## config.mk

```make
export PLATFORM = asap7
export DESIGN_NAME = ram_access_ctrl
export DESIGN_NICKNAME = d
export VERILOG_FILES = /design/src/rtl/ram_pkg.sv /design/src/rtl/ram_access_ctrl.sv
export SDC_FILE = /design/constraint.sdc
export NUM_CORES = 1
export LEC_CHECK = 0
export ABC_AREA = 1
export BUFFER_PORTS_ARGS = -buffer_cell BUFx2_ASAP7_75t_R
export CAP_MARGIN = 0
export CORE_ASPECT_RATIO = 0.75
export CORE_UTILIZATION = 30
export CORNER = BC
export DETAILED_ROUTE_END_ITERATION = 10
export GPL_TIMING_DRIVEN = 0
export PLACE_DENSITY = 0.61
export SLEW_MARGIN = 20
export SYNTH_ARGS = -nofsm -noshare
export SYNTH_HDL_FRONTEND = slang
export SYNTH_SLANG_ARGS = --single-unit
```

## constraint.sdc

```tcl
# times in ps, capacitances in fF
create_clock -name clk -period 221 [get_ports clk]
set_input_delay 11.05 -clock clk [delete_from_list [all_inputs] [get_ports clk]]
set_output_delay 11.05 -clock clk [all_outputs]
set_load 1 [all_outputs]
```

## src/rtl/ram_pkg.sv

```systemverilog
// Shared definitions for the RAM access controller: operation codes and FSM state type.
package ram_pkg;

    localparam logic READ  = 1'b0;
    localparam logic WRITE = 1'b1;

    typedef enum logic [2:0] {
        IDLE,
        SETUP,
        STROBE,
        CAPTURE,
        RESP
    } state_t;

endpackage

```

## src/rtl/ram_access_ctrl.sv

```systemverilog
// Request/response front end that sequences one strobed access to an external RAM per request.
// Optional address bounds checking is enabled by defining RAM_CTRL_BOUNDS_EN.
module ram_access_ctrl
    import ram_pkg::*;
#(
    parameter int WORD_SIZE   = 20,
    parameter int WORD_AMOUNT = 30,
    localparam int AW         = $clog2(WORD_AMOUNT) + 1
) (
    input  logic                 clk,
    input  logic                 rst,
    input  logic                 req_valid,
    output logic                 req_ready,
    input  logic                 req_op,
    input  logic [AW-1:0]        req_addr,
    input  logic [WORD_SIZE-1:0] req_wdata,
    output logic                 resp_valid,
    input  logic                 resp_ready,
    output logic [WORD_SIZE-1:0] resp_rdata,
    output logic                 resp_err,
    output logic [AW-1:0]        ram_address,
    output logic                 ram_select,
    output logic                 ram_operation,
    output logic [WORD_SIZE-1:0] ram_wdata,
    input  logic [WORD_SIZE-1:0] ram_rdata
);

    state_t                 state_q, state_d;
    logic                   req_ready_d;
    logic                   resp_valid_d;
    logic [WORD_SIZE-1:0]   resp_rdata_d;
    logic                   resp_err_d;
    logic [AW-1:0]          ram_address_d;
    logic                   ram_select_d;
    logic                   ram_operation_d;
    logic [WORD_SIZE-1:0]   ram_wdata_d;

    // Every output is computed one cycle ahead so it can leave the block straight from a flop.
    always_comb begin
        state_d         = state_q;
        req_ready_d     = req_ready;
        resp_valid_d    = resp_valid;
        resp_rdata_d    = resp_rdata;
        resp_err_d      = resp_err;
        ram_address_d   = ram_address;
        ram_select_d    = 1'b0;
        ram_operation_d = ram_operation;
        ram_wdata_d     = ram_wdata;

        case (state_q)
            IDLE: begin
                if (req_valid) begin
                    req_ready_d = 1'b0;
`ifdef RAM_CTRL_BOUNDS_EN
                    // Out-of-range requests never touch the RAM; the response is raised one cycle later in RESP.
                    if (req_addr >= AW'(WORD_AMOUNT)) begin
                        state_d      = RESP;
                        resp_err_d   = 1'b1;
                        resp_rdata_d = '0;
                    end else
`endif
                    begin
                        state_d         = SETUP;
                        ram_address_d   = req_addr;
                        ram_operation_d = req_op;
                        ram_wdata_d     = req_wdata;
                    end
                end
            end
            SETUP: begin
                state_d      = STROBE;
                ram_select_d = 1'b1;
            end
            STROBE: begin
                state_d = CAPTURE;
            end
            CAPTURE: begin
                state_d      = RESP;
                resp_valid_d = 1'b1;
                resp_err_d   = 1'b0;
                resp_rdata_d = (ram_operation == READ) ? ram_rdata : '0;
            end
            RESP: begin
                if (!resp_valid) begin
                    resp_valid_d = 1'b1;
                end else if (resp_ready) begin
                    resp_valid_d = 1'b0;
                    req_ready_d  = 1'b1;
                    state_d      = IDLE;
                end
            end
            default: begin
                state_d     = IDLE;
                req_ready_d = 1'b1;
            end
        endcase
    end

    always_ff @(posedge clk) begin
        if (rst) begin
            state_q       <= IDLE;
            req_ready     <= 1'b1;
            resp_valid    <= 1'b0;
            resp_rdata    <= '0;
            resp_err      <= 1'b0;
            ram_address   <= '0;
            ram_select    <= 1'b0;
            ram_operation <= 1'b0;
            ram_wdata     <= '0;
        end else begin
            state_q       <= state_d;
            req_ready     <= req_ready_d;
            resp_valid    <= resp_valid_d;
            resp_rdata    <= resp_rdata_d;
            resp_err      <= resp_err_d;
            ram_address   <= ram_address_d;
            ram_select    <= ram_select_d;
            ram_operation <= ram_operation_d;
            ram_wdata     <= ram_wdata_d;
        end
    end

endmodule

```

==> flow_summary.json, run 1 <==
{
  "outcome": "complete, no violations",
  "totalWireLength_um": 781,
  "io_buffers": 100,
  "synth_nets": 315,
  "synth.cell_area_um2": 34.8,
  "p_total_uw": 921,
  "final_layout_size_suffix_gt1_frac": 0.600,
  "worstMarginPinSlew_ps": 48.1,
  "firstDrtPassIters": 2,
  "whs_ps": 1.12,
  "layout_setup_ws_ps": 42.6,
  "fin_worst_skew_ps": 2.70,
  "fp-row-count": 34,
  "maxCapViolations": 0,
  "setup_viol": 0,
  "finalCritPeriodShare": 0.807,
  "hp-class": "in2reg",
  "maxSlewHeadroom": 0.850,
  "setup_tns_ps": 0,
  "cts_root_buf": "BUFx4",
  "crit_start": "state_q[0]",
  "grt_pass1_vias": 3125,
  "reg2reg_depth": 7,
  "gp_congestion": 0.524,
  "dieArea_um2": 164,
  "reg2reg_slack_ps": 43,
  "num_io_pins": 102,
  "grt_use_total": 0.0620,
  "finalCriticalPeriod_ps": 178,
  "path_clk_slew_ps": 23,
  "grt_pass1_wl_um": 1300,
  "slowest_stage": "DFFHQNx1",
  "place_area_um2": 44.1,
  "worstPathCellList": "NAND2x2, INVx2, NAND3x2, BUFx6f, OAI21x1, BUFx2, AOI21x1",
  "r2r-start": "state_q[0]",
  "die_y_um": 11.3,
  "hpwl_um": 557,
  "clock-sinks": 53,
  "clk_latency_ps": 45,
  "crit_end": "ram_wdata[13]",
  "required_ps": 257,
  "overflow": 0,
  "coreArea_um2": 114,
  "max_stage_delay_ps": 57,
  "synth_area_per_cell_um2": 0.132,
  "fin_area_um2": 53.6,
  "yosysTopAreaCell": "DFFHQNx1",
  "cts.repair.resized": 0,
  "ant_nets": 0,
  "post-cts-setup-buffers": 0,
  "critPathLaunchType": "flop",
  "wl_per_cell_um": 1.41,
  "max_freq_mhz": 5610,
  "grt_max_degree": 18,
  "final_util": 0.472,
  "clockBufferDepth": 2,
  "ys_warn_count": 1,
  "cts.htree.levels": 2,
  "synth_seq_cells": 53,
  "place_ws_ps": 53.2,
  "yosysUniqueCellTypes": 22,
  "num_vias": 2939,
  "first_iter_violations": 61,
  "die_w_um": 14.4,
  "cts_tree": "built",
  "syn2layout_area_growth_pct": 54.0,
  "p_per_area_nw_per_um2": 17200,
  "critPathKind": "reg2reg",
  "vias_per_cell": 5.30,
  "drcViolationCount": 0,
  "synth_area_leaders": "DFFHQNx1, AOI21x1, OAI21x1",
  "path_max_fanout": 10,
  "antennaDiodeCount": 0,
  "nets": 537,
  "hold_violations": 0,
  "yosysTopAreaCellShare": 0.444,
  "yosysSeqAreaShare": 0.444,
  "peakVddDrop_mv": 5.72,
  "worst_ep_arrival_time_ps": 214,
  "numPlacedInstances": 432,
  "r2r-end": "ram_wdata[13]",
  "netlist_instances": 264,
  "numCtsBuffers": 5,
  "cp-end-kind": "flop",
  "slew_violations": 0,
  "p_leak_nw": 32.5,
  "layoutNonFillerInstCount": 555,
  "initial_core_util": 0.307,
  "rsz0062_at_grt": "false"
}
worst max-delay path, delay by kind of cell, from the launching register on:
kind / cells / cell delay, ps
AO/OA/AOI/OAI: 2 / 17
buffers and inverters: 3 / 51
flip-flops: 1 / 57
AND/OR/NAND/NOR: 2 / 41
registers in the layout, indices dropped and copies added, names as in the netlist:
signal / cells
ram_address: 6
resp_valid: 1
ram_operation: 1
resp_rdata: 20
state_q: 3
ram_select: 1
ram_wdata: 20
req_ready: 1
cell usage after synthesis, drive strengths merged:
| cell type | instances |
|---|---|
| INV | 56 |
| AND2 | 21 |
| NAND3 | 2 |
| AND3 | 1 |
| AO21 | 22 |
| NOR3 | 2 |
| NOR2 | 4 |
| OA211 | 1 |
| NAND2 | 5 |
| OA21 | 22 |
| DFFHQN | 53 |
| AOI21 | 28 |
| TIELO | 1 |
| OAI21 | 28 |
| BUF | 18 |
how the worst min path moves through the flow:
| stage | startpoint | to | slack (ps) | depth (start not counted) |
|---|---|---|---|---|
| floorplan | rst | resp_valid | 6 | 1 |
| global placement | rst | resp_valid | 23 | 2 |
| detailed placement | rst | resp_valid | 23 | 2 |
| CTS | ram_rdata[16] | resp_rdata[16] | -13 | 3 |
| global route | req_wdata[10] | ram_wdata[10] | 0.4 | 5 |
| finish | req_wdata[17] | ram_wdata[17] | 1 | 5 |
report_power, final:
group / switching [mW] / internal (mW)
registers: 0.0214 / 0.405
clock network: 0.132 / 0.121
logic: 0.112 / 0.130
total: 0.265 / 0.656
kinds of logic (layout without fill, tap and decap cells):
family                 Yosys count  in the layout  share of synthesized area
AO/OA/AOI/OAI                  101            101                      0.311
AND/OR/NAND/NOR                 35             35                      0.120
flip-flops                      53             53                      0.444
other                            1              1                    0.00126
buffers and inverters           74            297                      0.124
per-layer routing:
layer  part of all wire  wire length [um]  global-route usage  vias up
M7                    0                 0                   0        -
M6                    0                 0                   0        0
M5                0.081                63              0.0338        0
M4                0.074                58              0.0263       68
M3                 0.46               362               0.121      135
M2                 0.38               297               0.124     1471
M1                    -                 -                   -     1265
repair_timing:
item                                    CTS  global route
hold buffers                            101            14
hold endpoints to repair                 50             7
endpoints found under the setup margin    0             0
placed cells by master (no fill, tap or decap):
cell type and instances:
INVx3 2, OA21x2 22, AOI21x1 28, AND2x4 10, AND2x2 11, AND3x1 1, NOR2x1 4, NOR3x1 2
BUFx2 221, BUFx24 1, BUFx4 5, NAND3x2 1, OA211x2 1, BUFx6f 5, AO21x1 22, OAI21x1 28
NAND2x1 3, INVx2 3, INVx1 52, NAND3x1 1, BUFx3 7, DFFHQNx1 53, INVx5 1, NAND2x2 2
TIELOx1 1
area by class of cell:
class / instances / area [um^2]
Timing Repair Buffer: 215 / 15.7
Tie cell: 1 / 0.0437
Fill cell: 592 / 59.9
Tap cell: 68 / 1.98
Inverter: 56 / 2.52
Buffer: 18 / 1.78
Sequential cell: 53 / 15.5
Clock inverter: 2 / 0.175
Clock buffer: 6 / 0.948
Multi-Input combinational cell: 136 / 15.0
Note: power is estimated with default switching activity, not from simulation.
==> inputs of run 2 (changes only) <==
--- a/config.mk
+++ b/config.mk
@@ -5,7 +5,7 @@
 export SDC_FILE = /design/constraint.sdc
 export NUM_CORES = 1
 export LEC_CHECK = 0
-export ABC_AREA = 1
+export ABC_AREA = 0
 export BUFFER_PORTS_ARGS = -buffer_cell BUFx2_ASAP7_75t_R
 export CAP_MARGIN = 0
 export CORE_ASPECT_RATIO = 0.75
@@ -13,7 +13,7 @@
 export CORNER = BC
 export DETAILED_ROUTE_END_ITERATION = 10
 export GPL_TIMING_DRIVEN = 0
-export PLACE_DENSITY = 0.61
+export PLACE_DENSITY = 0.62
 export SLEW_MARGIN = 20
 export SYNTH_ARGS = -nofsm -noshare
 export SYNTH_HDL_FRONTEND = slang
==> constraint.sdc (replaced) <==
# times in ps, capacitances in fF
create_clock -name clk -period 180 [get_ports clk]
set_input_delay 9 -clock clk [delete_from_list [all_inputs] [get_ports clk]]
set_output_delay 9 -clock clk [all_outputs]
set_load 1 [all_outputs]
==> run 2 against run 1 <==
Effect of this change:
- sequential share of layout area increased by 2.0 points
- critical path depth is 1 lower
- register-to-register slack lost 33 ps
- fmax rose by 4.7%
- first-iteration DRC count is 18% higher
- setup slack worse by 33 ps
- cell count is 3.8% lower
- die area decreased by 4.8%
- clock power down 7%
- clock-buffer cell count rose by 1
- clock skew grew 0.24 ps
- critical path type unchanged
==> flow_summary.json, run 2 <==
{
  "outcome": "complete, no violations",
  "async_flop_share": 0,
  "critPathKind": "reg2reg",
  "num_vias": 2873,
  "yosysTopAreaCell": "DFFHQNx1",
  "slowest_stage": "DFFHQNx1",
  "dieArea_um2": 156,
  "die_w_um": 14.1,
  "worst_ep_arrival_time_ps": 208,
  "hp-class": "in2reg",
  "overflow": 0,
  "finalCriticalPeriod_ps": 170,
  "grt_pass1_wl_um": 1250,
  "final_common_cell": "BUFx2",
  "wl_per_cell_um": 1.45,
  "setup_tns_ps": 0,
  "wl_m4_um": 68,
  "hold_violations": 0,
  "numCtsBuffers": 5,
  "max_stage_delay_ps": 55,
  "path_clk_slew_ps": 24,
  "num_io_pins": 102,
  "r2r-end": "ram_wdata[6]",
  "synth.cell_area_um2": 32.8,
  "slew_violations": 0,
  "synth_area_per_cell_um2": 0.126,
  "yosysTopAreaCellShare": 0.471,
  "coreArea_um2": 107,
  "p_leak_nw": 30.9,
  "clockBufferDepth": 2,
  "ant_nets": 0,
  "totalWireLength_um": 772,
  "synth_nets": 311,
  "grt_max_degree": 16,
  "netlist_instances": 260,
  "reg2reg_slack_ps": 10,
  "yosys-top-cells-count": "INVx1, DFFHQNx1, NAND2x1, OA211x2, AND3x1",
  "grt_pass1_vias": 3008,
  "critPathLaunchType": "flop",
  "yosysSeqAreaShare": 0.471,
  "drcViolationCount": 0,
  "syn2layout_area_growth_pct": 52.7,
  "fin_worst_skew_ps": 2.93,
  "peakVddDrop_mv": 4.53,
  "cp-end-kind": "flop",
  "grt_use_total": 0.0619,
  "vias_per_cell": 5.38,
  "path_max_fanout": 10,
  "p_per_area_nw_per_um2": 21000,
  "finalCritPeriodShare": 0.947,
  "maxCapViolations": 0,
  "cp.depth": 6,
  "yosysUniqueCellTypes": 18,
  "maxSlewHeadroom": 0.868,
  "drt-m2-wl_um": 325,
  "nFillCells": 583,
  "fin_area_um2": 50.1,
  "hpwl_um": 543,
  "crit_end": "ram_wdata[6]",
  "setup_viol": 0,
  "cp_top_family": "flip-flops",
  "antennaDiodeCount": 0,
  "die_y_um": 11.1,
  "cts_tree": "built",
  "fp-row-count": 33,
  "path_buf_inv": 3,
  "synth-main-ff-cell": "DFFHQNx1",
  "wl_m3_um": 328,
  "first_iter_violations": 72,
  "cts_root_buf": "BUFx4",
  "clock-sinks": 53,
  "reg2reg_depth": 6,
  "worstPathCellList": "INVx1, OR3x1, BUFx6f, BUFx12f, NAND2x1, OA211x2",
  "clk_latency_ps": 44,
  "final_layout_size_suffix_gt1_frac": 0.600,
  "synth_seq_cells": 53,
  "r2r-start": "state_q[2]",
  "post-synth-top-count-cell": "INVx1",
  "place_area_um2": 42.0,
  "initial_core_util": 0.306,
  "required_ps": 217,
  "rsz0062_at_grt": "false",
  "final_cell_mix": "BUFx2, INVx1, DFFHQNx1, NAND2x1, OA211x2",
  "ys_warn_count": 1,
  "worstMarginPinSlew_ps": 42.4,
  "reg_top3": "ram_wdata (20), resp_rdata (20), ram_address (6)",
  "crit_start": "state_q[2]",
  "max_freq_mhz": 5870,
  "firstDrtPassIters": 3,
  "cts.htree.levels": 2,
  "gp_congestion": 0.534,
  "nets": 518,
  "io_buffers": 100,
  "synth_area_leaders": "DFFHQNx1, OA211x2, NAND2x1"
}
## run 2: cell count changes after synthesis, sizes merged, moves of 2 or more
cell	change
AND2	-19
AOI21	-28
AND3	+23
OAI21	-28
OR3	+3
NOR2	+17
NAND2	+24
AO21	-21
NAND3	-2
OA211	+27
## run 2: cells by family after synthesis
family / count (synthesis) / synth area share
AO/OA/AOI/OAI: 51 / 0.171
XOR/XNOR: 1 / 0.00489
buffers and inverters: 74 / 0.135
flip-flops: 53 / 0.471
other: 1 / 0.00133
AND/OR/NAND/NOR: 80 / 0.217
## run 2: worst min path at each step
stage / start / end / slack, ps / cells past startpoint
after floorplan: rst / req_ready / 11 / 1
after global placement: rst / req_ready / 24 / 2
after detailed placement: rst / req_ready / 25 / 2
after CTS: req_wdata[13] / ram_wdata[13] / 5 / 4
after global routing: req_wdata[12] / ram_wdata[12] / 5 / 4
final: req_wdata[19] / ram_wdata[19] / 5 / 4
## run 2: tightest hold or removal path, cell delays in order
cell and delay (ps):
BUFx2 10, BUFx2 12, BUFx2 12, OA211x2 21
## run 2: what timing repair did
action / 4_1_cts / 5_1_grt
resized for setup: 0 / 0
endpoints found under the hold margin: 50 / 0
setup buffers: 0 / 0
hold buffers: 100 / 0
## run 2: area by class of cell
| cell class | count | area (um^2) | share of cell area |
|---|---|---|---|
| flip-flops and latches | 53 | 15.5 | 0.309 |
| repair buffers | 200 | 14.6 | 0.291 |
| multi-input cells | 132 | 12.9 | 0.257 |
| inverters | 55 | 2.41 | 0.0480 |
| plain buffers | 19 | 2.01 | 0.0402 |
| well taps | 66 | 1.92 | 0.0384 |
| clock buffers | 7 | 0.700 | 0.0140 |
| clock inverters | 1 | 0.0729 | 0.00146 |
| tie cells | 1 | 0.0437 | 0.000873 |
## run 2: report_power, final
group	internal (mW)	switching, mW
logic	0.173	0.118
clock network	0.0907	0.144
registers	0.498	0.0283
## run 2: metal layers
layer / track usage / share of wire / vias up
M7: 0 / 0 / -
M6: 0 / 0 / 0
M5: 0.0259 / 0.065 / 0
M4: 0.0296 / 0.088 / 63
M3: 0.115 / 0.42 / 139
M2: 0.135 / 0.42 / 1447
M1: - / - / 1224
## run 2: stage by stage
stage	util	power [mW]	hold slack, ps	std cells	setup slack, ps
after global routing	0.467	1.09	4.66	534	1.48
after floorplan	-	0.708	11.0	260	18.6
after global placement	0.392	0.788	24.5	426	8.21
after detailed placement	0.392	0.789	25.0	426	7.48
final	0.467	1.05	5.49	534	9.55
after CTS	0.467	1.06	5.36	534	10.3
==> inputs of run 3 (changes only) <==
--- a/config.mk
+++ b/config.mk
@@ -6,14 +6,14 @@
 export NUM_CORES = 1
 export LEC_CHECK = 0
 export ABC_AREA = 0
-export BUFFER_PORTS_ARGS = -buffer_cell BUFx2_ASAP7_75t_R
 export CAP_MARGIN = 0
 export CORE_ASPECT_RATIO = 0.75
 export CORE_UTILIZATION = 30
 export CORNER = BC
 export DETAILED_ROUTE_END_ITERATION = 10
+export DONT_BUFFER_PORTS = 1
 export GPL_TIMING_DRIVEN = 0
-export PLACE_DENSITY = 0.62
+export PLACE_DENSITY = 0.45
 export SLEW_MARGIN = 20
 export SYNTH_ARGS = -nofsm -noshare
 export SYNTH_HDL_FRONTEND = slang
==> run 3 against run 2 <==
Effect of this change:
- clock-buffer cell count grew 1
- setup slack lost 3.6 ps
- core utilization shrank 3.1 points
- clock power grew 17%
- critical endpoint is now ram_wdata[18]
==> flow_summary.json, run 3 (synthesis gave the netlist of run 2 again) <==
{
  "clk_latency_ps": 43,
  "vias_per_cell": 5.49,
  "r2r-start": "state_q[2]",
  "grt_max_degree": 16,
  "multi_input_area_um2": 12.9,
  "firstDrtPassIters": 3,
  "final_layout_size_suffix_gt1_frac": 0.560,
  "p_leak_nw": 28.6,
  "coreArea_um2": 107,
  "reg2reg_slack_ps": 6,
  "grt_pass1_wl_um": 1180,
  "clock-sinks": 53,
  "fin_area_um2": 46.7,
  "crit_end": "ram_wdata[18]",
  "peakVddDrop_mv": 5.33,
  "r2r-end": "ram_wdata[18]",
  "finalCriticalPeriod_ps": 174,
  "max_freq_mhz": 5750,
  "nFillCells": 548,
  "reg_top3": "ram_wdata (20), resp_rdata (20), ram_address (6)",
  "outcome": "complete, no violations",
  "totalWireLength_um": 787,
  "hpwl_um": 518,
  "worstMarginPinSlew_ps": 33.5,
  "ant_nets": 0,
  "post-cts-setup-buffers": 0,
  "critPathKind": "reg2reg",
  "setup_tns_ps": 0,
  "cts.htree.levels": 2,
  "first_iter_violations": 29,
  "gp_congestion": 0.546,
  "die_w_um": 14.1,
  "numCtsBuffers": 5,
  "place_area_um2": 34.7,
  "finalCritPeriodShare": 0.967,
  "cts_root_buf": "BUFx4",
  "hp-class": "in2reg",
  "p_per_area_nw_per_um2": 22700,
  "path_max_fanout": 10,
  "io_buffers": 0,
  "wl_per_cell_um": 1.63,
  "syn2layout_area_growth_pct": 42.4,
  "drcViolationCount": 0,
  "numPlacedInstances": 326,
  "reg2reg_depth": 7,
  "drt-m2-wl_um": 331,
  "setup_viol": 0,
  "required_ps": 217,
  "slew_violations": 0,
  "wl_m3_um": 336,
  "place_ws_ps": 7.11,
  "clockBufferDepth": 2,
  "fp-row-count": 33,
  "wl_m4_um": 69,
  "hold_path_depth": 4,
  "nets": 468,
  "final_common_cell": "BUFx2",
  "num_io_pins": 102,
  "grt_pass1_vias": 2637,
  "rsz0062_at_grt": "false",
  "cp-end-kind": "flop",
  "hold_violations": 0,
  "final_util": 0.435,
  "dieArea_um2": 156,
  "critPathLaunchType": "flop",
  "fin_worst_skew_ps": 2.48,
  "worst_ep_arrival_time_ps": 211,
  "layoutNonFillerInstCount": 484,
  "overflow": 0,
  "die_y_um": 11.1,
  "final_cell_mix": "BUFx2, INVx1, DFFHQNx1, NAND2x1, OA211x2",
  "num_vias": 2656,
  "crit_start": "state_q[2]",
  "seq_area_um2": 15.5,
  "maxCapViolations": 0,
  "layout_setup_ws_ps": 5.97,
  "antennaDiodeCount": 0,
  "maxSlewHeadroom": 0.895,
  "cts_tree": "built",
  "path_clk_slew_ps": 21,
  "initial_core_util": 0.306,
  "grt_use_total": 0.0595
}
-- run 3: changes by cell type in the layout (fill, tap and decap cells not counted), sizes merged --
cell	before	now
BUF	226	177
INV	56	55
-- run 3: final cells by class --
cell class	instances	share of cell area
Buffer	19	0.0437
Multi-Input combinational cell	132	0.276
Sequential cell	53	0.332
Tap cell	66	0.0412
Inverter	55	0.0515
Tie cell	1	0.000936
Clock buffer	8	0.0209
Timing Repair Buffer	150	0.234
-- run 3: timing repair --
item                                   4_1_cts  5_1_grt
gates resized for setup                      0        4
hold buffers                               102       48
setup endpoints to repair                    0        7
endpoints found under the hold margin       52       30
-- run 3: worst min path at each step --
stage                 start              to  slack (ps)
2_1_floorplan           rst       req_ready          11
3_3_place_gp            rst       req_ready          12
3_5_place_dp            rst       req_ready          12
4_1_cts         req_addr[1]  ram_address[1]         -18
5_1_grt        req_wdata[0]    ram_wdata[0]           5
6_report         resp_ready      state_q[2]           6
-- run 3: report_power, final --
part,internal [mW],switching (mW),total (mW)
Sequential,0.498,0.0285,0.527
Combinational,0.147,0.112,0.258
Clock,0.131,0.143,0.274
Total,0.776,0.283,1.06
-- run 3: routing by layer --
layer,global-route usage,part of all wire
M2,0.132,0.42
M3,0.106,0.43
M4,0.0283,0.088
M5,0.0283,0.062
M6,0,0
M7,0,0
-- run 3: critical path, cell delays in order (launching register included) --
cell      delay, ps
DFFHQNx2         53
INVx1            12
OR3x1            23
BUFx6f           18
BUFx12f          18
NAND2x1           8
OA211x2          20
BUFx2            12
-- run 3: stage by stage --
step	total power, mW	hold WS, ps
detailed placement	0.729	11.6
finish	1.06	6.39
floorplan	0.708	11.0
global route	1.09	4.73
CTS	1.05	-17.7
global placement	0.729	11.7
